--- src/rtl/decode_stage_pkg.sv ---
// rtl/decode_stage_pkg.sv - control bundle type, opcode/ALU constants and field-position helpers
package decode_stage_pkg;

  localparam int DEF_INSTR_LEN   = 32;
  localparam int DEF_XLEN        = 32;
  localparam int DEF_OPCODE_SIZE = 5;
  localparam int DEF_REG_ADDR_W  = 4;
  localparam int DEF_IMM_W       = 15;

  localparam int ALU_OP_SIZE = 4;

  typedef enum logic [ALU_OP_SIZE-1:0] {
    ALU_ADD = 4'd0,
    ALU_SUB = 4'd1,
    ALU_AND = 4'd2,
    ALU_ORR = 4'd3,
    ALU_NOR = 4'd4,
    ALU_XOR = 4'd5,
    ALU_LSL = 4'd6,
    ALU_LSR = 4'd7,
    ALU_LT  = 4'd8
  } alu_op_e;

  typedef struct packed {
    logic    reg_wr_en;
    logic    mem_en;
    logic    mem_rw;
    logic    sel_valb;
    logic    sel_wrdata;
    logic    sel_destreg;
    logic    is_branch;
    alu_op_e alu_op;
  } control_t;

  // Opcodes are held zero-extended to 32 bits so any OPCODE_SIZE up to 32 compares cleanly.
  localparam logic [31:0] OP_NOP  = 32'd0;
  localparam logic [31:0] OP_ADD  = 32'd1;
  localparam logic [31:0] OP_SUB  = 32'd2;
  localparam logic [31:0] OP_AND  = 32'd3;
  localparam logic [31:0] OP_ORR  = 32'd4;
  localparam logic [31:0] OP_NOR  = 32'd5;
  localparam logic [31:0] OP_XOR  = 32'd6;
  localparam logic [31:0] OP_LSL  = 32'd7;
  localparam logic [31:0] OP_LSR  = 32'd8;
  localparam logic [31:0] OP_ADDI = 32'd9;
  localparam logic [31:0] OP_SUBI = 32'd10;
  localparam logic [31:0] OP_LDW  = 32'd11;
  localparam logic [31:0] OP_LDB  = 32'd12;
  localparam logic [31:0] OP_STW  = 32'd13;
  localparam logic [31:0] OP_STB  = 32'd14;
  localparam logic [31:0] OP_BNE  = 32'd15;
  localparam logic [31:0] OP_BST  = 32'd16;
  localparam logic [31:0] OP_BLT  = 32'd17;
  localparam logic [31:0] OP_MOV  = 32'd18;

  // idx 0 = rd, 1 = rs1, 2 = rs2; fields sit MSB-first directly below the opcode.
  function automatic int regFieldLsb(input int instrLen, input int opcodeSize,
                                     input int regAddrW, input int idx);
    return instrLen - opcodeSize - (idx + 1) * regAddrW;
  endfunction

  localparam int DEF_OPC_LSB = DEF_INSTR_LEN - DEF_OPCODE_SIZE;
  localparam int DEF_RD_LSB  = regFieldLsb(DEF_INSTR_LEN, DEF_OPCODE_SIZE, DEF_REG_ADDR_W, 0);
  localparam int DEF_RS1_LSB = regFieldLsb(DEF_INSTR_LEN, DEF_OPCODE_SIZE, DEF_REG_ADDR_W, 1);
  localparam int DEF_RS2_LSB = regFieldLsb(DEF_INSTR_LEN, DEF_OPCODE_SIZE, DEF_REG_ADDR_W, 2);

endpackage

--- src/rtl/ctrl_decode.sv ---
// rtl/ctrl_decode.sv - combinational opcode to control bundle, illegal flag and rs2-usage flag
module ctrl_decode
  import decode_stage_pkg::*;
#(
  parameter int OPCODE_SIZE = DEF_OPCODE_SIZE
) (
  input  logic [OPCODE_SIZE-1:0] opcode,
  output control_t               ctrl,
  output logic                   illegal,
  output logic                   usesRs2
);

  logic [31:0] opWide;
  assign opWide = 32'(opcode);

  always_comb begin
    ctrl    = '0;
    illegal = 1'b0;
    usesRs2 = 1'b0;
    case (opWide)
      OP_NOP: ;
      OP_ADD, OP_SUB, OP_AND, OP_ORR, OP_NOR, OP_XOR, OP_LSL, OP_LSR: begin
        ctrl.reg_wr_en = 1'b1;
        usesRs2        = 1'b1;
        case (opWide)
          OP_SUB:  ctrl.alu_op = ALU_SUB;
          OP_AND:  ctrl.alu_op = ALU_AND;
          OP_ORR:  ctrl.alu_op = ALU_ORR;
          OP_NOR:  ctrl.alu_op = ALU_NOR;
          OP_XOR:  ctrl.alu_op = ALU_XOR;
          OP_LSL:  ctrl.alu_op = ALU_LSL;
          OP_LSR:  ctrl.alu_op = ALU_LSR;
          default: ctrl.alu_op = ALU_ADD;
        endcase
      end
      OP_ADDI, OP_SUBI: begin
        ctrl.reg_wr_en   = 1'b1;
        ctrl.sel_valb    = 1'b1;
        ctrl.sel_destreg = 1'b1;
        ctrl.alu_op      = (opWide == OP_SUBI) ? ALU_SUB : ALU_ADD;
      end
      OP_LDW, OP_LDB: begin
        ctrl.reg_wr_en   = 1'b1;
        ctrl.mem_en      = 1'b1;
        ctrl.sel_valb    = 1'b1;
        ctrl.sel_wrdata  = 1'b1;
        ctrl.sel_destreg = 1'b1;
      end
      OP_STW, OP_STB: begin
        ctrl.mem_en      = 1'b1;
        ctrl.mem_rw      = 1'b1;
        ctrl.sel_valb    = 1'b1;
        ctrl.sel_destreg = 1'b1;
        usesRs2          = 1'b1;
      end
      OP_BNE, OP_BST: begin
        ctrl.is_branch = 1'b1;
        ctrl.alu_op    = ALU_XOR;
      end
      OP_BLT: begin
        ctrl.is_branch = 1'b1;
        ctrl.alu_op    = ALU_LT;
      end
      OP_MOV: begin
        ctrl.reg_wr_en = 1'b1;
        ctrl.alu_op    = ALU_ORR;
      end
      default: illegal = 1'b1;
    endcase
  end

endmodule

--- src/rtl/decode_stage.sv ---
// rtl/decode_stage.sv - registered decode stage with valid/ready, load-use bubble and flush
// DECODE_SKID_EN adds a 1-entry skid buffer and a registered in_ready.
module decode_stage
  import decode_stage_pkg::*;
#(
  parameter int INSTR_LEN   = DEF_INSTR_LEN,
  parameter int XLEN        = DEF_XLEN,
  parameter int OPCODE_SIZE = DEF_OPCODE_SIZE,
  parameter int REG_ADDR_W  = DEF_REG_ADDR_W,
  parameter int IMM_W       = DEF_IMM_W
) (
  input  logic                  clk,
  input  logic                  rst_n,
  input  logic                  flush,
  input  logic                  in_valid,
  output logic                  in_ready,
  input  logic [INSTR_LEN-1:0]  instr,
  input  logic [XLEN-1:0]       pc_in,
  output logic                  out_valid,
  input  logic                  out_ready,
  output control_t              ctrl,
  output logic [REG_ADDR_W-1:0] rd,
  output logic [REG_ADDR_W-1:0] rs1,
  output logic [REG_ADDR_W-1:0] rs2,
  output logic [XLEN-1:0]       imm,
  output logic [XLEN-1:0]       pc_out,
  output logic                  illegal
);

  localparam int OPC_LSB = INSTR_LEN - OPCODE_SIZE;
  localparam int RD_LSB  = regFieldLsb(INSTR_LEN, OPCODE_SIZE, REG_ADDR_W, 0);
  localparam int RS1_LSB = regFieldLsb(INSTR_LEN, OPCODE_SIZE, REG_ADDR_W, 1);
  localparam int RS2_LSB = regFieldLsb(INSTR_LEN, OPCODE_SIZE, REG_ADDR_W, 2);

  logic [INSTR_LEN-1:0]   srcInstr;
  logic [XLEN-1:0]        srcPc;
  logic [OPCODE_SIZE-1:0] srcOpcode;
  logic [REG_ADDR_W-1:0]  srcRd, srcRs1, srcRs2;
  logic [XLEN-1:0]        srcImm;
  logic                   srcIsMov;
  control_t               decCtrl;
  logic                   decIllegal, decUsesRs2;
  logic                   heldIsLoad, hazard, canLoad, loadOut;

  assign srcOpcode = srcInstr[OPC_LSB +: OPCODE_SIZE];
  assign srcRd     = srcInstr[RD_LSB  +: REG_ADDR_W];
  assign srcRs1    = srcInstr[RS1_LSB +: REG_ADDR_W];
  assign srcRs2    = srcInstr[RS2_LSB +: REG_ADDR_W];
  assign srcImm    = {{(XLEN-IMM_W){srcInstr[IMM_W-1]}}, srcInstr[IMM_W-1:0]};
  assign srcIsMov  = (32'(srcOpcode) == OP_MOV);

  ctrl_decode #(.OPCODE_SIZE(OPCODE_SIZE)) u_ctrl_decode (
    .opcode  (srcOpcode),
    .ctrl    (decCtrl),
    .illegal (decIllegal),
    .usesRs2 (decUsesRs2)
  );

  // r0 never carries a load result, so a load into r0 cannot create a dependency.
  assign heldIsLoad = out_valid && ctrl.mem_en && !ctrl.mem_rw && (rd != '0);
  assign hazard     = heldIsLoad && ((srcRs1 == rd) || (decUsesRs2 && (srcRs2 == rd)));
  assign canLoad    = (!out_valid || out_ready) && !hazard && !flush;

`ifdef DECODE_SKID_EN
  logic                 skidFull;
  logic [INSTR_LEN-1:0] skidInstr;
  logic [XLEN-1:0]      skidPc;

  assign srcInstr = skidFull ? skidInstr : instr;
  assign srcPc    = skidFull ? skidPc : pc_in;
  assign loadOut  = (skidFull || in_valid) && canLoad;
  assign in_ready = !skidFull;

  always_ff @(posedge clk or negedge rst_n) begin
    if (!rst_n) begin
      skidFull  <= 1'b0;
      skidInstr <= '0;
      skidPc    <= '0;
    end else if (flush) begin
      skidFull <= 1'b0;
    end else if (skidFull) begin
      if (canLoad) skidFull <= 1'b0;
    end else if (in_valid && !canLoad) begin
      skidFull  <= 1'b1;
      skidInstr <= instr;
      skidPc    <= pc_in;
    end
  end
`else
  assign srcInstr = instr;
  assign srcPc    = pc_in;
  assign loadOut  = in_valid && canLoad;
  assign in_ready = canLoad;
`endif

  always_ff @(posedge clk or negedge rst_n) begin
    if (!rst_n) begin
      out_valid <= 1'b0;
      ctrl      <= '0;
      rd        <= '0;
      rs1       <= '0;
      rs2       <= '0;
      imm       <= '0;
      pc_out    <= '0;
      illegal   <= 1'b0;
    end else if (flush) begin
      out_valid <= 1'b0;
    end else if (loadOut) begin
      out_valid <= 1'b1;
      ctrl      <= decCtrl;
      rd        <= srcRd;
      rs1       <= srcRs1;
      rs2       <= srcIsMov ? '0 : srcRs2;
      imm       <= srcImm;
      pc_out    <= srcPc;
      illegal   <= decIllegal;
    end else if (out_ready) begin
      out_valid <= 1'b0;
    end
  end

endmodule

--- config.mk ---
export PLATFORM = asap7
export DESIGN_NAME = decode_stage
export DESIGN_NICKNAME = d
export VERILOG_FILES = /design/src/rtl/decode_stage_pkg.sv /design/src/rtl/ctrl_decode.sv /design/src/rtl/decode_stage.sv
export SDC_FILE = /design/constraint.sdc
export NUM_CORES = 1
export LEC_CHECK = 0
export BUFFER_PORTS_ARGS = -buffer_cell BUFx4_ASAP7_75t_R
export CAP_MARGIN = 20
export CELL_PAD_IN_SITES_DETAIL_PLACEMENT = 1
export CELL_PAD_IN_SITES_GLOBAL_PLACEMENT = 1
export CORE_ASPECT_RATIO = 0.5
export CORE_UTILIZATION = 39
export CORNER = TC
export CTS_CLUSTER_SIZE = 8
export DETAILED_ROUTE_END_ITERATION = 8
export PLACE_DENSITY = 0.91
export SYNTH_ARGS = -nofsm -noshare
export SYNTH_HDL_FRONTEND = slang
export SYNTH_SLANG_ARGS = --single-unit
--- constraint.sdc ---
# times in ps, capacitances in fF
create_clock -name clk -period 470 [get_ports clk]
set_clock_uncertainty 20 [all_clocks]
set_input_delay 23.5 -clock clk [delete_from_list [all_inputs] [get_ports clk]]
set_output_delay 23.5 -clock clk [all_outputs]
set_load 5 [all_outputs]
--- asap7_excerpts/config.mk ---
# Excerpt of asap7/config.mk
# A value set with ?= is a default, which the design's own settings replace.
export DONT_USE_CELLS          = *x1p*_ASAP7* *xp*_ASAP7*
export DONT_USE_CELLS          += SDF* ICG*
export MIN_ROUTING_LAYER       ?= M2
export MIN_CLK_ROUTING_LAYER   ?= M4
export MAX_ROUTING_LAYER       ?= M7
--- asap7_excerpts/tech.lef ---
# Excerpt of asap7/lef/asap7_tech_1x_201209.lef
LAYER M1
  TYPE ROUTING ;
  DIRECTION VERTICAL ;
  PITCH 0.036 ;
  WIDTH 0.018 ;
END M1
LAYER M2
  TYPE ROUTING ;
  DIRECTION HORIZONTAL ;
  WIDTH 0.018 ;
  PITCH 0.045 0.036 ;
END M2
LAYER M3
  TYPE ROUTING ;
  DIRECTION VERTICAL ;
  PITCH 0.036 ;
  WIDTH 0.018 ;
END M3
LAYER M4
  TYPE ROUTING ;
  DIRECTION HORIZONTAL ;
  PITCH 0.048 ;
  WIDTH 0.024 ;
END M4
LAYER M5
  TYPE ROUTING ;
  DIRECTION VERTICAL ;
  PITCH 0.048 ;
  WIDTH 0.024 ;
END M5
LAYER M6
  TYPE ROUTING ;
  DIRECTION HORIZONTAL ;
  PITCH 0.064 ;
  WIDTH 0.032 ;
END M6
LAYER M7
  TYPE ROUTING ;
  DIRECTION VERTICAL ;
  PITCH 0.064 ;
  WIDTH 0.032 ;
  TYPE ROUTING ;
  DIRECTION VERTICAL ;
END M7
# Excerpt of asap7/lef/asap7sc7p5t_28_R_1x_220121a.lef
SITE asap7sc7p5t
  CLASS CORE ;
  SIZE 0.054 BY 0.270 ;
END asap7sc7p5t
--- asap7_excerpts/setRC.tcl ---
# Excerpt of asap7/setRC.tcl
# kohm/um and fF/um, for estimates until the routed wires are extracted.
set_layer_rc -layer M2 -resistance 4.62311E-02 -capacitance 1.84542E-01
set_layer_rc -layer M3 -resistance 3.63251E-02 -capacitance 1.53955E-01
set_layer_rc -layer M4 -resistance 2.03083E-02 -capacitance 1.89434E-01
set_layer_rc -layer M5 -resistance 1.93005E-02 -capacitance 1.71593E-01
set_layer_rc -layer M6 -resistance 1.18619E-02 -capacitance 1.76146E-01
set_layer_rc -layer M7 -resistance 1.25311E-02 -capacitance 1.47030E-01
set_wire_rc -signal -resistance 3.23151E-02 -capacitance 1.73323E-01
set_wire_rc -clock -resistance 5.13971E-02 -capacitance 1.44549E-01
--- asap7_excerpts/cells.lib ---
/* Parts of the Liberty data used for synthesis and timing (excerpt, values as in the source).
   Cells: for some kinds of gate, the type with the most instances after synthesis (run 1). Some
   cells of the worst setup path after synthesis (run 1) are included. Some of that path's arcs have
   their delay table, in full. Where several tables fit an arc's edges, the slowest sets its delay;
   tables that set no delay on this path are left out. Units and nominal conditions, the same in
   each file, are given once. Other cells, attributes and tables are omitted. */
/* asap7/lib/NLDM/asap7sc7p5t_AO_RVT_TT_nldm_211120.lib.gz */
library (asap7sc7p5t_AO_RVT_TT_nldm_211120) {
  delay_model : table_lookup;
  capacitive_load_unit (1,ff);
  leakage_power_unit : "1pW";
  time_unit : "1ps";
  voltage_unit : "1V";
  input_threshold_pct_fall : 50;
  input_threshold_pct_rise : 50;
  nom_temperature : 25;
  nom_voltage : 0.7;
  output_threshold_pct_fall : 50;
  output_threshold_pct_rise : 50;
  slew_lower_threshold_pct_fall : 10;
  slew_lower_threshold_pct_rise : 10;
  slew_upper_threshold_pct_fall : 90;
  slew_upper_threshold_pct_rise : 90;
  operating_conditions (PVT_0P7V_25C) {
    process : 1;
    temperature : 25;
    voltage : 0.7;
  }
  lu_table_template (delay_template_7x7_x1) {
    variable_1 : input_net_transition;
    variable_2 : total_output_net_capacitance;
  }
  cell (AO21x1_ASAP7_75t_R) {
    area : 0.08748;
    leakage_power () {
      value : 121.333;
    }
    pin (Y) {
      direction : output;
      function : "(A1 * A2) + (B)";
      max_capacitance : 46.08;
    }
    pin (A1) {
      direction : input;
      capacitance : 0.556025;
    }
    pin (A2) {
      direction : input;
      capacitance : 0.57002;
    }
    pin (B) {
      direction : input;
      capacitance : 0.570737;
    }
  }
  cell (AOI211x1_ASAP7_75t_R) {
    area : 0.17496;
    pin (Y) {
      direction : output;
      function : "(!A1 * !B * !C) + (!A2 * !B * !C)";
      max_capacitance : 46.08;
      timing () {
        related_pin : "A1";
        timing_sense : negative_unate;
        timing_type : combinational;
        cell_fall (delay_template_7x7_x1) {
          index_1 ("5, 10, 20, 40, 80, 160, 320");
          index_2 ("0.72, 1.44, 2.88, 5.76, 11.52, 23.04, 46.08");
          values ( \
            "14.3336, 18.5978, 26.9486, 43.4307, 76.2349, 141.648, 272.368", \
            "15.4873, 19.7768, 28.1472, 44.5966, 77.4266, 142.816, 273.538", \
            "17.8272, 22.1262, 30.5335, 47.0603, 79.7751, 145.144, 275.798", \
            "21.9207, 26.6168, 35.3856, 51.9213, 84.6802, 150.15, 280.633", \
            "28.1462, 33.9003, 43.6982, 61.5834, 94.1099, 159.338, 290.361", \
            "37.4555, 44.6238, 56.7096, 77.6591, 113.594, 178.876, 310.113", \
            "50.8694, 60.2227, 75.7147, 102.313, 145.036, 217.851, 348.835" \
          );
        }
      }
    }
    pin (A1) {
      direction : input;
      capacitance : 0.821352;
    }
    pin (A2) {
      direction : input;
      capacitance : 0.905058;
    }
    pin (B) {
      direction : input;
      capacitance : 0.880672;
    }
    pin (C) {
      direction : input;
      capacitance : 0.96419;
    }
  }
}
/* asap7/lib/NLDM/asap7sc7p5t_INVBUF_RVT_TT_nldm_220122.lib.gz */
library (asap7sc7p5t_INVBUF_RVT_TT_nldm_211120) {
  cell (INVx1_ASAP7_75t_R) {
    area : 0.04374;
    leakage_power () {
      value : 51.1588;
    }
    pin (Y) {
      direction : output;
      function : "!A";
      max_capacitance : 46.08;
    }
    pin (A) {
      direction : input;
      capacitance : 0.619928;
    }
  }
}
/* asap7/lib/NLDM/asap7sc7p5t_OA_RVT_TT_nldm_211120.lib.gz */
library (asap7sc7p5t_OA_RVT_TT_nldm_211120) {
  lu_table_template (delay_template_7x7_x1) {
    variable_1 : input_net_transition;
    variable_2 : total_output_net_capacitance;
  }
  cell (OAI21x1_ASAP7_75t_R) {
    area : 0.11664;
    pin (Y) {
      direction : output;
      function : "(!A1 * !A2) + (!B)";
      max_capacitance : 46.08;
      timing () {
        related_pin : "A2";
        timing_sense : negative_unate;
        timing_type : combinational;
        cell_rise (delay_template_7x7_x1) {
          index_1 ("5, 10, 20, 40, 80, 160, 320");
          index_2 ("0.72, 1.44, 2.88, 5.76, 11.52, 23.04, 46.08");
          values ( \
            "10.3322, 13.1683, 18.7966, 29.9517, 52.2451, 96.7766, 185.788", \
            "11.6909, 14.5349, 20.1832, 31.3675, 53.6559, 98.1501, 187.188", \
            "14.1583, 17.2087, 22.8561, 34.0502, 56.3046, 100.952, 189.98", \
            "17.7709, 21.4119, 27.9083, 39.3948, 61.8334, 106.403, 195.057", \
            "22.9054, 27.3503, 35.5232, 49.1045, 72.5953, 117.166, 206.036", \
            "29.9966, 36.0839, 46.4939, 63.1631, 91.4179, 138.746, 228.205", \
            "40.5997, 48.6266, 61.9226, 83.4973, 119.041, 175.968, 270.975" \
          );
        }
      }
    }
    pin (A1) {
      direction : input;
      capacitance : 1.1124;
    }
    pin (A2) {
      direction : input;
      capacitance : 0.952497;
    }
    pin (B) {
      direction : input;
      capacitance : 1.25069;
    }
  }
}
/* asap7/lib/NLDM/asap7sc7p5t_SEQ_RVT_TT_nldm_220123.lib */
library (asap7sc7p5t_SEQ_RVT_TT_nldm_220123) {
  cell (DFFASRHQNx1_ASAP7_75t_R) {
    area : 0.37908;
    leakage_power () {
      value : 288.555;
    }
    pin (QN) {
      direction : output;
      function : "IQN";
      max_capacitance : 46.08;
    }
    pin (CLK) {
      direction : input;
      capacitance : 0.462899;
    }
    pin (D) {
      direction : input;
      capacitance : 0.561679;
    }
    pin (RESETN) {
      direction : input;
      capacitance : 0.73979;
    }
    pin (SETN) {
      direction : input;
      capacitance : 1.07945;
    }
    ff (IQN,IQNN) {
      clear : "!SETN";
      clocked_on : "CLK";
      next_state : "!D";
      preset : "!RESETN";
    }
  }
}
/* asap7/lib/NLDM/asap7sc7p5t_SIMPLE_RVT_TT_nldm_211120.lib.gz */
library (asap7sc7p5t_SIMPLE_RVT_TT_nldm_211120) {
  lu_table_template (delay_template_7x7_x1) {
    variable_1 : input_net_transition;
    variable_2 : total_output_net_capacitance;
  }
  cell (AND3x1_ASAP7_75t_R) {
    area : 0.08748;
    leakage_power () {
      value : 100.76;
    }
    pin (Y) {
      direction : output;
      function : "(A * B * C)";
      max_capacitance : 46.08;
    }
    pin (A) {
      direction : input;
      capacitance : 0.589755;
    }
    pin (B) {
      direction : input;
      capacitance : 0.553015;
    }
    pin (C) {
      direction : input;
      capacitance : 0.55229;
    }
  }
  cell (XNOR2x1_ASAP7_75t_R) {
    area : 0.17496;
    pin (Y) {
      direction : output;
      function : "(A * B) + (!A * !B)";
      max_capacitance : 46.08;
      timing () {
        related_pin : "A";
        timing_sense : positive_unate;
        timing_type : combinational;
        when : "B";
        cell_fall (delay_template_7x7_x1) {
          index_1 ("5, 10, 20, 40, 80, 160, 320");
          index_2 ("0.72, 1.44, 2.88, 5.76, 11.52, 23.04, 46.08");
          values ( \
            "17.6996, 19.9394, 24.0637, 32.0966, 48.2442, 80.7502, 145.909", \
            "19.3918, 21.6212, 25.8281, 33.9543, 50.0417, 82.5506, 147.715", \
            "22.6639, 24.9484, 29.152, 37.3107, 53.5036, 86.0182, 151.183", \
            "27.9816, 30.2574, 34.5572, 42.8573, 59.1928, 91.6525, 156.847", \
            "35.312, 37.8061, 42.2731, 50.5731, 66.8038, 99.382, 164.512", \
            "45.2438, 47.9869, 52.6594, 61.1154, 77.5503, 110.139, 175.076", \
            "58.4098, 61.5383, 66.6368, 75.4158, 91.9182, 124.48, 189.388" \
          );
        }
      }
    }
    pin (A) {
      direction : input;
      capacitance : 1.51956;
    }
    pin (B) {
      direction : input;
      capacitance : 1.51635;
    }
  }
}
# The excerpt's cells in the synthesized netlist (run 1)
# synth_cell_usage
cell	n	area_um2
INVx1	82	3.587
AND3x1	75	6.561
DFFASRHQNx1	71	26.915
AO21x1	64	5.599
XNOR2x1	4	0.700
AOI211x1	2	0.350
OAI21x1	2	0.233
types not in the excerpt (21)	103	9.667
total	403	53.611

# Worst setup path after synthesis (run 1), arc by arc
# No wires, ideal clock.
# synth_path_start
path_kind	register -> register
launch_clock_arrival_ps	0.0
# synth_path_arcs
cell	arc	edges	input_transition_ps	load_fF	arc_delay_ps	t_out_ps
DFFASRHQNx1	CLK to QN	rise to fall	0.0	3.65	69.1	69.1
XNOR2x1	A to Y	fall to fall	43.1	0.57	28.1	97.1
OR4x1	D to Y	fall to fall	13.6	0.55	37.4	134.6
OR3x1	B to Y	fall to fall	12.9	1.90	34.8	169.3
OAI21x1	A2 to Y	fall to rise	19.9	3.01	23.3	192.7
AOI211x1	A1 to Y	rise to fall	34.9	3.30	36.6	229.2
BUFx3	A to Y	fall to fall	53.7	5.70	37.4	266.6
BUFx6f	A to Y	fall to fall	18.7	8.30	24.7	291.3
AOI21x1	A1 to Y	fall to rise	14.2	0.56	11.2	302.5
# synth_capture
arrival_time_ps	302.5
required_ps	425.1
path_slack_ps	122.6

==> impl_metrics.yaml, run 1 <==
sta:
  timing.hold.ws_ps: 1.983
  fmax_mhz: 2475
  finalSetupTns_ps: 0
  final-hold-violation-count: 0
  tightest_slew_ps: 140.5
  setup_viol: 0
  fin_crit_ps: 404.0
  max-slew-margin-rel_pct: 56.09
  finalCritPeriodShare_pct: 85.96
  report.final.slew_viol_count: 0
  rsz0062_at_grt: "false"
die:
  start_util_pct: 40.05
  fp.dieW_microns: 18.58
  die_h_microns: 10.29
  dieArea_sq_um: 191.2
  core_sq_um: 133.8
  num_rows: 30
  ios: 159
routing:
  wl_m2_microns: 608
  drt_iter0_drc: 127
  highest_layer: "M5"
  drc_errors: 0
  viasPerCell: 6.565
  detail_route.first_pass.iterations: 3
  routed_wl_microns: 1950
  wl_m3_microns: 1043
  antenna_left: 0
  wl_per_cell_microns: 2.375
  vias: 5390
  wl_m4_microns: 168
clock_tree:
  cts_buffers: 9
  root_buffer: "BUFx4"
  cts_tree: "built"
  cts_setup_buffers: 0
  cts_max_path_buffers: 2
  ctsHtreeMaxLevel: 3
  cts.sink_count: 71
  clk_latency_ps: 63
  ctsHoldBuffers: 133
  clk_pin_slew_ps: 23
critical_path:
  slowest_delay_ps: 80
  path_cells: "XNOR2x1, OR4x1, OR3x1, OAI21x1, AOI211x1, BUFx3, AO21x1"
  crit_required_ps: 506
  crit_family: "compound AO/OA/AOI/OAI gates"
  worst_setup_path_end_kind: "flip-flop"
  path_max_fanout: 54
  cp_slowest_cell: "DFFASRHQNx1"
  critPathArrivalTime_ps: 440
  critical_path_class: "reg -> reg"
  critPathLaunchType: "flip-flop"
  rrSetupSlack_ps: 66
  cp.buffers_inverters: 1
global_routing:
  track_usage_pct: 11.48
  grt_max_degree: 72
  overflow: 0
  grt_pass1_wl_microns: 2781
  grt_pass1_vias: 5183
logic_synthesis:
  syn_area_sq_um: 53.61
  synth_cells: 403
  synthArstFlopShare_pct: 100.0
  synth_seq_area_share_pct: 50.20
  synth.distinct_cells: 28
  avgSynthCellArea_sq_um: 0.1330
  synth_flop_cell: "DFFASRHQNx1"
  yosysWarnings: 1
  ys_ff_latch: 71
power_and_ir_drop:
  powerDensity_nw_per_um2: 6524
  power.total_mw: 0.5532
  p_int_mw: 0.3429
  pwr-share-clk_pct: 22.2
  p_seq_share_pct: 31.9
  combPwrFrac_pct: 45.9
  ir_drop_mv: 2.665
  power_leakage_nw: 66.05
  switchingPower_mw: 0.2102
  sw_frac_of_total_pct: 37.99
placed_design:
  routabilityCongestion: 0.5632
  port_buffers: 158
  dp.cells: 652
  dpl-instance-area_sq_um: 71.76
  place_hpwl_microns: 1011
cells_and_area:
  antennaDiodeCount: 0
  fillers: 1057
  final_area_sq_um: 84.78
  synthToLayoutAreaGrowth_pct: 58.14
  final_cells: 821
  drive_gt1_share_pct: 45.99
  fin_nets: 827
job:
  drv_cap: 0
run_status:
  status: "completed"
min_path:
  min_path_type: "in -> reg"
per-stage QoR:
stage               util, %  setup WS, ps
floorplan                 -         122.6
global placement      53.62         97.40
detailed placement    53.62         88.98
CTS                   62.15         85.54
global route          63.34         64.19
finish                63.34         65.98
worst paths after layout:
path,start,endpoint,depth (start not counted)
setup / recovery,rd[0]$_DFFE_PN0P_,pc_out[24]$_DFFE_PN0P_,7
hold / removal,instr[14],imm[14]$_DFFE_PN0P_,4
setup reg to reg,rd[0]$_DFFE_PN0P_,pc_out[24]$_DFFE_PN0P_,7
hold reg to reg,ctrl[8]$_DFFE_PN0P_,ctrl[8]$_DFFE_PN0P_,2
max in group asynchronous,rst_n,pc_out[16]$_DFFE_PN0P_,5
min in group asynchronous,rst_n,ctrl[2]$_DFFE_PN0P_,5
synth_stat cells (3+ instances only):
| library cell | instances | area share (%) |
|---|---|---|
| AO21x1 | 64 | 10 |
| OR4x1 | 5 | 0.95 |
| XNOR2x1 | 4 | 1.3 |
| AND3x1 | 75 | 12 |
| NAND2x1 | 3 | 0.49 |
| XNOR2x2 | 4 | 1.2 |
| DFFASRHQNx1 | 71 | 50 |
| AOI21x1 | 9 | 2.0 |
| OR3x1 | 4 | 0.65 |
| OA211x2 | 3 | 0.65 |
| NOR2x1 | 12 | 2.0 |
| INVx1 | 82 | 6.7 |
| BUFx2 | 42 | 5.7 |
| AO32x1 | 5 | 1.1 |
sequential cells by signal, summed over array words and instances (netlist names):
register,cells
rd,4
pc_out,32
illegal,1
rs1,4
out_valid,1
rs2,4
ctrl,10
imm,15
worst min-delay path: stages:
cell and delay (ps):
BUFx2 15, BUFx4 24, BUFx2 18, AO21x1 20
metal layers:
layer	vias to the layer above	global-route usage [%]
M6	0	0
M2	2893	21.53
M3	437	25.72
M1	1915	-
M5	0	4.922
M7	-	0
M4	145	3.547
logic make-up (layout without fill, tap and decap cells):
family / Yosys count / in the layout / share of synthesized area [%]
and+or+nand+nor: 104 / 104 / 17.13
xor gates and xnor gates: 10 / 10 / 3.100
AOI/OAI and AO/OA: 89 / 89 / 16.24
DFF: 71 / 71 / 50.20
buffers and inverters: 127 / 415 / 13.00
adders and majority gates: 1 / 1 / 0.2448
other: 1 / 71 / 0.08159
power by group through the flow:
stage / combinational, mW / clock [mW] / sequential [mW]
3_3_place_gp: 0.223 / 0 / 0.178
3_5_place_dp: 0.224 / 0 / 0.179
5_1_grt: 0.262 / 0.128 / 0.177
6_report: 0.254 / 0.123 / 0.177
2_1_floorplan: 0.149 / 0 / 0.177
4_1_cts: 0.244 / 0.120 / 0.175
cells in the final DEF (no fill, tap or decap), drive strengths merged:
cell type / Yosys / layout
AND2: 2 / 2
AND3: 75 / 75
AND4: 1 / 1
AO21: 64 / 64
AO221: 1 / 1
AO32: 5 / 5
AOI21: 9 / 9
AOI211: 2 / 2
AOI22: 1 / 1
BUF: 45 / 333
DFFASRHQN: 71 / 71
INV: 82 / 82
MAJ: 1 / 1
NAND2: 3 / 3
NOR2: 12 / 12
OA21: 1 / 1
OA211: 3 / 3
OA22: 1 / 1
OAI21: 2 / 2
OR2: 2 / 2
OR3: 4 / 4
OR4: 5 / 5
TIEHI: 1 / 71
XNOR2: 8 / 8
XOR2: 2 / 2
area by class of cell:
class	instances	area, sq um	area share (%)
multi-input combinational	204	19.68	23.22
tie	71	3.106	3.663
clock buffer	14	1.618	1.909
sequential	71	26.91	31.75
inverter	82	3.601	4.248
tap	60	1.750	2.064
timing repair buffer	319	28.11	33.16
Power figures use the tool's default switching activity.
==> run 2: changes to the inputs <==
--- a/config.mk
+++ b/config.mk
@@ -9,7 +9,7 @@
 export CAP_MARGIN = 20
 export CELL_PAD_IN_SITES_DETAIL_PLACEMENT = 1
 export CELL_PAD_IN_SITES_GLOBAL_PLACEMENT = 1
-export CORE_ASPECT_RATIO = 0.5
+export CORE_ASPECT_RATIO = 1.5
 export CORE_UTILIZATION = 39
 export CORNER = TC
 export CTS_CLUSTER_SIZE = 8
==> run 2 against run 1 <==
The flow now finishes with violations (negative hold slack). Die area is 0.99% lower. Global-route usage is 1.0 points higher. Register-to-register slack better by 14 ps. Cell count is 7.7% higher. Clock power is 9% higher. Maximum frequency is 3.7% higher. Critical path depth is 1 higher. Worst setup slack better by 14 ps. Highest routed layer unchanged.
==> impl_metrics.yaml, run 2 (synthesis results as in run 1) <==
clock_tree:
  clk_latency_ps: 64
  root_buffer: "BUFx4"
  cts_tree: "built"
  cts.sink_count: 71
  cts_max_path_buffers: 2
  clk_pin_slew_ps: 24
  cts_buffers: 9
  cts_setup_buffers: 0
  ctsHtreeMaxLevel: 3
critical_path:
  cp_slowest_cell: "DFFASRHQNx1"
  worstRegToRegCells: 8
  path_cells: "XNOR2x1, OR4x1, OR3x1, OAI21x1, BUFx3, AND3x1, AO21x1, BUFx2"
  rrSetupSlack_ps: 80
  worst_setup_path_end_kind: "flip-flop"
  r2r-end: "pc_out[17]$_DFFE_PN0P_"
  crit_family: "simple AND/OR/NAND/NOR gates"
  cp.buffers_inverters: 2
  slowest_delay_ps: 81
  critPathArrivalTime_ps: 418
  critPathLaunchType: "flip-flop"
  crit_required_ps: 498
  critical_path_class: "reg -> reg"
  r2r_start: "rd[1]$_DFFE_PN0P_"
  path_max_fanout: 41
sta:
  report.final.slew_viol_count: 0
  setup_viol: 0
  tightest_slew_ps: 157.6
  worst_slack_ps: 80.44
  timing.hold.ws_ps: -0.4312
  fin_crit_ps: 389.6
  finalCritPeriodShare_pct: 82.88
  rsz0062_at_grt: "false"
  finalSetupTns_ps: 0
  max-slew-margin-rel_pct: 50.76
  final-hold-violation-count: 1
  fmax_mhz: 2567
cells_and_area:
  drive_gt1_share_pct: 47.31
  final_area_sq_um: 87.45
  antennaDiodeCount: 0
  layout_common_cells: "BUFx2 (173), BUFx4 (167), INVx1 (81)"
  final_util_pct: 65.54
  fin_nets: 844
  largest_reg_flops: 32
  largest_register: "pc_out"
  reg_top3: "pc_out x32, imm x15, ctrl x10"
  synthToLayoutAreaGrowth_pct: 63.12
  final_cells: 884
  final_common_cell: "BUFx2"
global_routing:
  overflow: 0
  track_usage_pct: 12.50
  grt_pass1_wl_microns: 2949
  grt_max_degree: 72
  grt_pass1_vias: 5226
routing:
  wl_m4_microns: 240
  drc_errors: 0
  wl_m3_microns: 1173
  routed_wl_microns: 2163
  detail_route.first_pass.iterations: 4
  drt_iter0_drc: 166
  wl_per_cell_microns: 2.447
  antenna_left: 0
  vias: 5543
  viasPerCell: 6.270
  wl_m2_microns: 655
power_and_ir_drop:
  pwr-share-clk_pct: 23.3
  powerDensity_nw_per_um2: 6574
  power_leakage_nw: 67.76
  switchingPower_mw: 0.2219
  p_int_mw: 0.3529
  ir_drop_mv: 2.611
  sw_frac_of_total_pct: 38.60
  p_seq_share_pct: 30.8
  combPwrFrac_pct: 46.0
placed_design:
  pre_cts_slack_ps: 115.2
  dpl-instance-area_sq_um: 73.05
  routabilityCongestion: 0.5243
  dp.cells: 696
  place_hpwl_microns: 1123
  port_buffers: 158
die:
  dieArea_sq_um: 189.3
  die_h_microns: 16.36
  fp.dieW_microns: 11.57
  num_rows: 52
  core_sq_um: 133.4
  ios: 159
  start_util_pct: 40.18
job:
  drv_cap: 0
run_status:
  violations: "negative hold slack"
  status: "finished with violations"
min_path:
  min_path_type: "in -> async"
[run 2: cell count changes in the layout (fill, tap and decap cells not counted), sizes merged]
cell | before | now
BUF | 333 | 349
INV | 82 | 85
[run 2: how the worst max path moves through the flow]
stage	startpoint	to	slack (ps)	depth (start not counted)
2_1_floorplan	rd[0]$_DFFE_PN0P_	ctrl[9]$_DFFE_PN0P_	123	8
3_3_place_gp	rd[2]$_DFFE_PN0P_	pc_out[22]$_DFFE_PN0P_	122	7
6_report	rd[1]$_DFFE_PN0P_	pc_out[17]$_DFFE_PN0P_	80	8
3_5_place_dp	rd[1]$_DFFE_PN0P_	imm[4]$_DFFE_PN0P_	115	7
4_1_cts	rd[2]$_DFFE_PN0P_	pc_out[18]$_DFFE_PN0P_	98	8
5_1_grt	rd[1]$_DFFE_PN0P_	pc_out[17]$_DFFE_PN0P_	71	8
[run 2: cell type report]
cell class,count,area [sq um]
multi-input cells,204,19.68
tie cells,71,3.106
well taps,104,3.033
clock inverters,3,0.2624
clock buffers,13,1.604
repair buffers,336,29.25
inverters,82,3.601
flip-flops and latches,71,26.91
fillers,1109,45.99
[run 2: what timing repair did]
action,CTS,global route
hold buffers,143,29
gates resized for setup,0,0
endpoints found under the hold margin,139,96
[run 2: per-stage QoR]
step           power, mW  hold WS [ps]
5_1_grt           0.5889        -1.777
6_report          0.5749       -0.4312
3_5_place_dp      0.4046         36.11
4_1_cts           0.5589        -27.99
2_1_floorplan     0.3257        -17.66
3_3_place_gp      0.4014         35.78
[run 2: layer usage]
metal  share of wire [%]  global-route usage (%)
M7                     0                       0
M6                     0                       0
M5                   4.3                   3.779
M4                    11                   3.904
M3                    54                   28.42
M2                    30                   24.47
[run 2: tightest hold or removal path: cells and delay by family]
| family | cells | cell delay [ps] |
|---|---|---|
| buffers and inverters | 4 | 88 |
[run 2: power groups by stage]
stage               sequential [mW]  combinational (mW)  clock [mW]
global placement              0.178               0.223           0
detailed placement            0.179               0.226           0
global route                  0.178               0.272       0.139
floorplan                     0.177               0.149           0
finish                        0.177               0.264       0.134
CTS                           0.175               0.251       0.132
==> run 3: changes to the inputs <==
--- a/config.mk
+++ b/config.mk
@@ -5,6 +5,7 @@
 export SDC_FILE = /design/constraint.sdc
 export NUM_CORES = 1
 export LEC_CHECK = 0
+export ABC_AREA = 1
 export BUFFER_PORTS_ARGS = -buffer_cell BUFx4_ASAP7_75t_R
 export CAP_MARGIN = 20
 export CELL_PAD_IN_SITES_DETAIL_PLACEMENT = 1
@@ -14,7 +15,7 @@
 export CORNER = TC
 export CTS_CLUSTER_SIZE = 8
 export DETAILED_ROUTE_END_ITERATION = 8
-export PLACE_DENSITY = 0.91
+export PLACE_DENSITY = 0.87
 export SYNTH_ARGS = -nofsm -noshare
 export SYNTH_HDL_FRONTEND = slang
 export SYNTH_SLANG_ARGS = --single-unit
==> constraint.sdc (replaced) <==
# times in ps, capacitances in fF
create_clock -name clk -period 330 [get_ports clk]
set_clock_uncertainty 20 [all_clocks]
set_input_delay 16.5 -clock clk [delete_from_list [all_inputs] [get_ports clk]]
set_output_delay 16.5 -clock clk [all_outputs]
set_load 5 [all_outputs]
==> run 3 against run 2 <==
Worst hold slack got worse by 0.73 ps. Critical path type unchanged. The flow finishes with violations (negative hold slack, negative setup slack). Global-route usage decreased by 2.0 points. First-iteration DRC count decreased by 60%. Sequential power is 48% higher. Cell count up 14%. Combinational power increased by 84%.
==> impl_metrics.yaml, run 3 <==
global_routing:
  overflow: 0
  grt_pass1_wl_microns: 3316
  track_usage_pct: 10.47
  grt_max_degree: 72
  use_m3_pct: 25.06
  grt_pass1_vias: 6132
  grt_util_m2_pct: 18.95
  grt-busiest-layer: "M3"
  use_m4_pct: 2.555
clock_tree:
  ctsHtreeMaxLevel: 3
  cts_max_path_buffers: 2
  cts_buffers: 9
  clk_latency_ps: 64
  cts.sink_count: 71
  root_buffer: "BUFx4"
  clk_pin_slew_ps: 27
  cts_tree: "built"
min_path:
  min_path_type: "in -> async"
routing:
  vias: 5990
  detail_route.first_pass.iterations: 4
  viasPerCell: 5.942
  antenna_left: 0
  wl_per_cell_microns: 2.205
  routed_wl_microns: 2223
  drt_iter0_drc: 67
  drc_errors: 0
sta:
  finalCritPeriodShare_pct: 103.1
  fin_crit_ps: 340.1
  tightest_slew_ps: 238.3
  report.final.slew_viol_count: 0
  worst_slack_ps: -10.08
  max-slew-margin-rel_pct: 25.53
  timing.hold.ws_ps: -1.160
  setup_viol: 27
  final-hold-violation-count: 1
  fmax_mhz: 2940
  rsz0062_at_grt: "true"
cells_and_area:
  fillers: 1345
  final_cells: 1008
  fin_nets: 948
  synthToLayoutAreaGrowth_pct: 49.92
  final_area_sq_um: 111.5
  reg_top3: "pc_out x32, imm x15, ctrl x10"
  drive_gt1_share_pct: 53.73
  largest_register: "pc_out"
  antennaDiodeCount: 0
  multi_input_area_sq_um: 40.18
  largest_reg_flops: 32
  layout_common_cells: "BUFx4 (166), BUFx2 (166), INVx1 (82)"
  seq_area_sq_um: 26.91
run_status:
  status: "finished with violations"
  violations: "negative hold slack, negative setup slack"
power_and_ir_drop:
  pwr-share-clk_pct: 18.7
  power_leakage_nw: 81.36
  switchingPower_mw: 0.3974
  combPwrFrac_pct: 52.8
  p_int_mw: 0.5213
  powerDensity_nw_per_um2: 8242
  ir_drop_mv: 4.354
  p_seq_share_pct: 28.5
  sw_frac_of_total_pct: 43.25
critical_path:
  crit_required_ps: 356
  critPathArrivalTime_ps: 366
  critPathLaunchType: "flip-flop"
  path_max_fanout: 22
  critical_path_class: "reg -> reg"
  worst_setup_path_end_kind: "flip-flop"
job:
  drv_cap: 0
logic_synthesis:
  synth_area_leader_cell: "DFFASRHQNx1"
  synth_most_common_cell: "INVx1"
  synthTopCellsByCount: "INVx1 (84), OAI21x1 (79), DFFASRHQNx1 (71), NAND3x1 (71), NAND2x2 (70)"
  synth_seq_area_share_pct: 36.20
  ys_ff_latch: 71
  yosysWarnings: 1
  synth.distinct_cells: 27
  synth_top_area_share_pct: 36.20
  synth_flop_cell: "DFFASRHQNx1"
  synth.area.top_cells: "DFFASRHQNx1 (36%), NAND3x1 (15%), NAND2x2 (14%)"
  synth_cells: 505
  avgSynthCellArea_sq_um: 0.1472
  synthArstFlopShare_pct: 100.0
  syn_area_sq_um: 74.36
die:
  dieArea_sq_um: 251.0
  start_util_pct: 39.55
  die_h_microns: 18.91
  core_sq_um: 188.0
  num_rows: 62
  fp.dieW_microns: 13.27
  ios: 159
placed_design:
  routabilityCongestion: 0.5270
  port_buffers: 158
  place_hpwl_microns: 1382
  dpl-instance-area_sq_um: 93.84
  dp.cells: 818
## run 3: logic make-up (layout without fill, tap and decap cells)
| logic type | count (synthesis) | after routing | share of synthesized area, % |
|---|---|---|---|
| flip-flops | 71 | 71 | 36.20 |
| buffers and inverters | 143 | 452 | 12.35 |
| AO/OA/AOI/OAI | 96 | 96 | 15.00 |
| AND/OR/NAND/NOR | 186 | 186 | 34.67 |
| other | 1 | 71 | 0.05882 |
| XOR/XNOR | 8 | 8 | 1.725 |
## run 3: layout make-up
cell class	instances	area share, %
clock buffer	12	1.138
sequential	71	24.14
inverter	92	3.832
tie	71	2.786
tap	124	3.244
multi-input combinational	290	36.04
timing repair buffer	344	28.50
clock inverter	4	0.3139
## run 3: critical path, stage by stage, from the launching register on
cell and delay, ps:
DFFASRHQNx1 72, BUFx3 27, INVx3 9, OR4x1 38
AND3x1 21, AOI21x1 18, BUFx3 28, BUFx16f 28
NAND3x1 24, NAND2x2 17
## run 3: metal layers
| layer | part of all wire, % | wire (microns) | up-vias |
|---|---|---|---|
| M1 | - | - | 2216 |
| M2 | 31 | 680 | 3337 |
| M3 | 58 | 1293 | 326 |
| M4 | 6.2 | 137 | 111 |
| M5 | 5.0 | 112 | 0 |
| M6 | 0 | 0 | 0 |
| M7 | 0 | 0 | - |
## run 3: final timing paths
path                                               end          startpoint  slack, ps  depth (start not counted)
worst max-delay path             pc_out[8]$_DFFE_PN0P_   rd[2]$_DFFE_PN0P_        -10                          9
worst min-delay path            pc_out[19]$_DFFE_PN0P_               rst_n         -1                          5
worst max register to register   pc_out[8]$_DFFE_PN0P_   rd[2]$_DFFE_PN0P_        -10                          9
worst min register to register      imm[3]$_DFFE_PN0P_  imm[3]$_DFFE_PN0P_         47                          3
max in group asynchronous           rs1[1]$_DFFE_PN0P_               rst_n        232                          5
min in group clk                    imm[0]$_DFFE_PN0P_            instr[0]          2                          5
## run 3: stage by stage
step	setup TNS (ps)	total power [mW]	worst slack, ps	utilization, %
2_1_floorplan	0	0.5702	5.996	-
3_3_place_gp	0	0.6880	1.114	49.91
3_5_place_dp	-63.90	0.6955	-6.131	49.91
4_1_cts	-23.82	0.8991	-3.705	57.42
5_1_grt	-338.3	0.9466	-16.27	59.29
6_report	-84.48	0.9188	-10.08	59.29
## run 3: what timing repair did
action                     CTS  global route
setup buffers                3             3
hold endpoints to repair   131             8
setup endpoints to repair   21            72
pin swaps                    7             8
gates cloned                 1             2
hold buffers               157             8
## run 3: power groups by stage
stage	combinational (mW)	clock [mW]	sequential, mW
global placement	0.422	0	0.266
finish	0.485	0.172	0.262
global route	0.502	0.181	0.263
CTS	0.466	0.172	0.261
floorplan	0.305	0	0.265
detailed placement	0.428	0	0.267
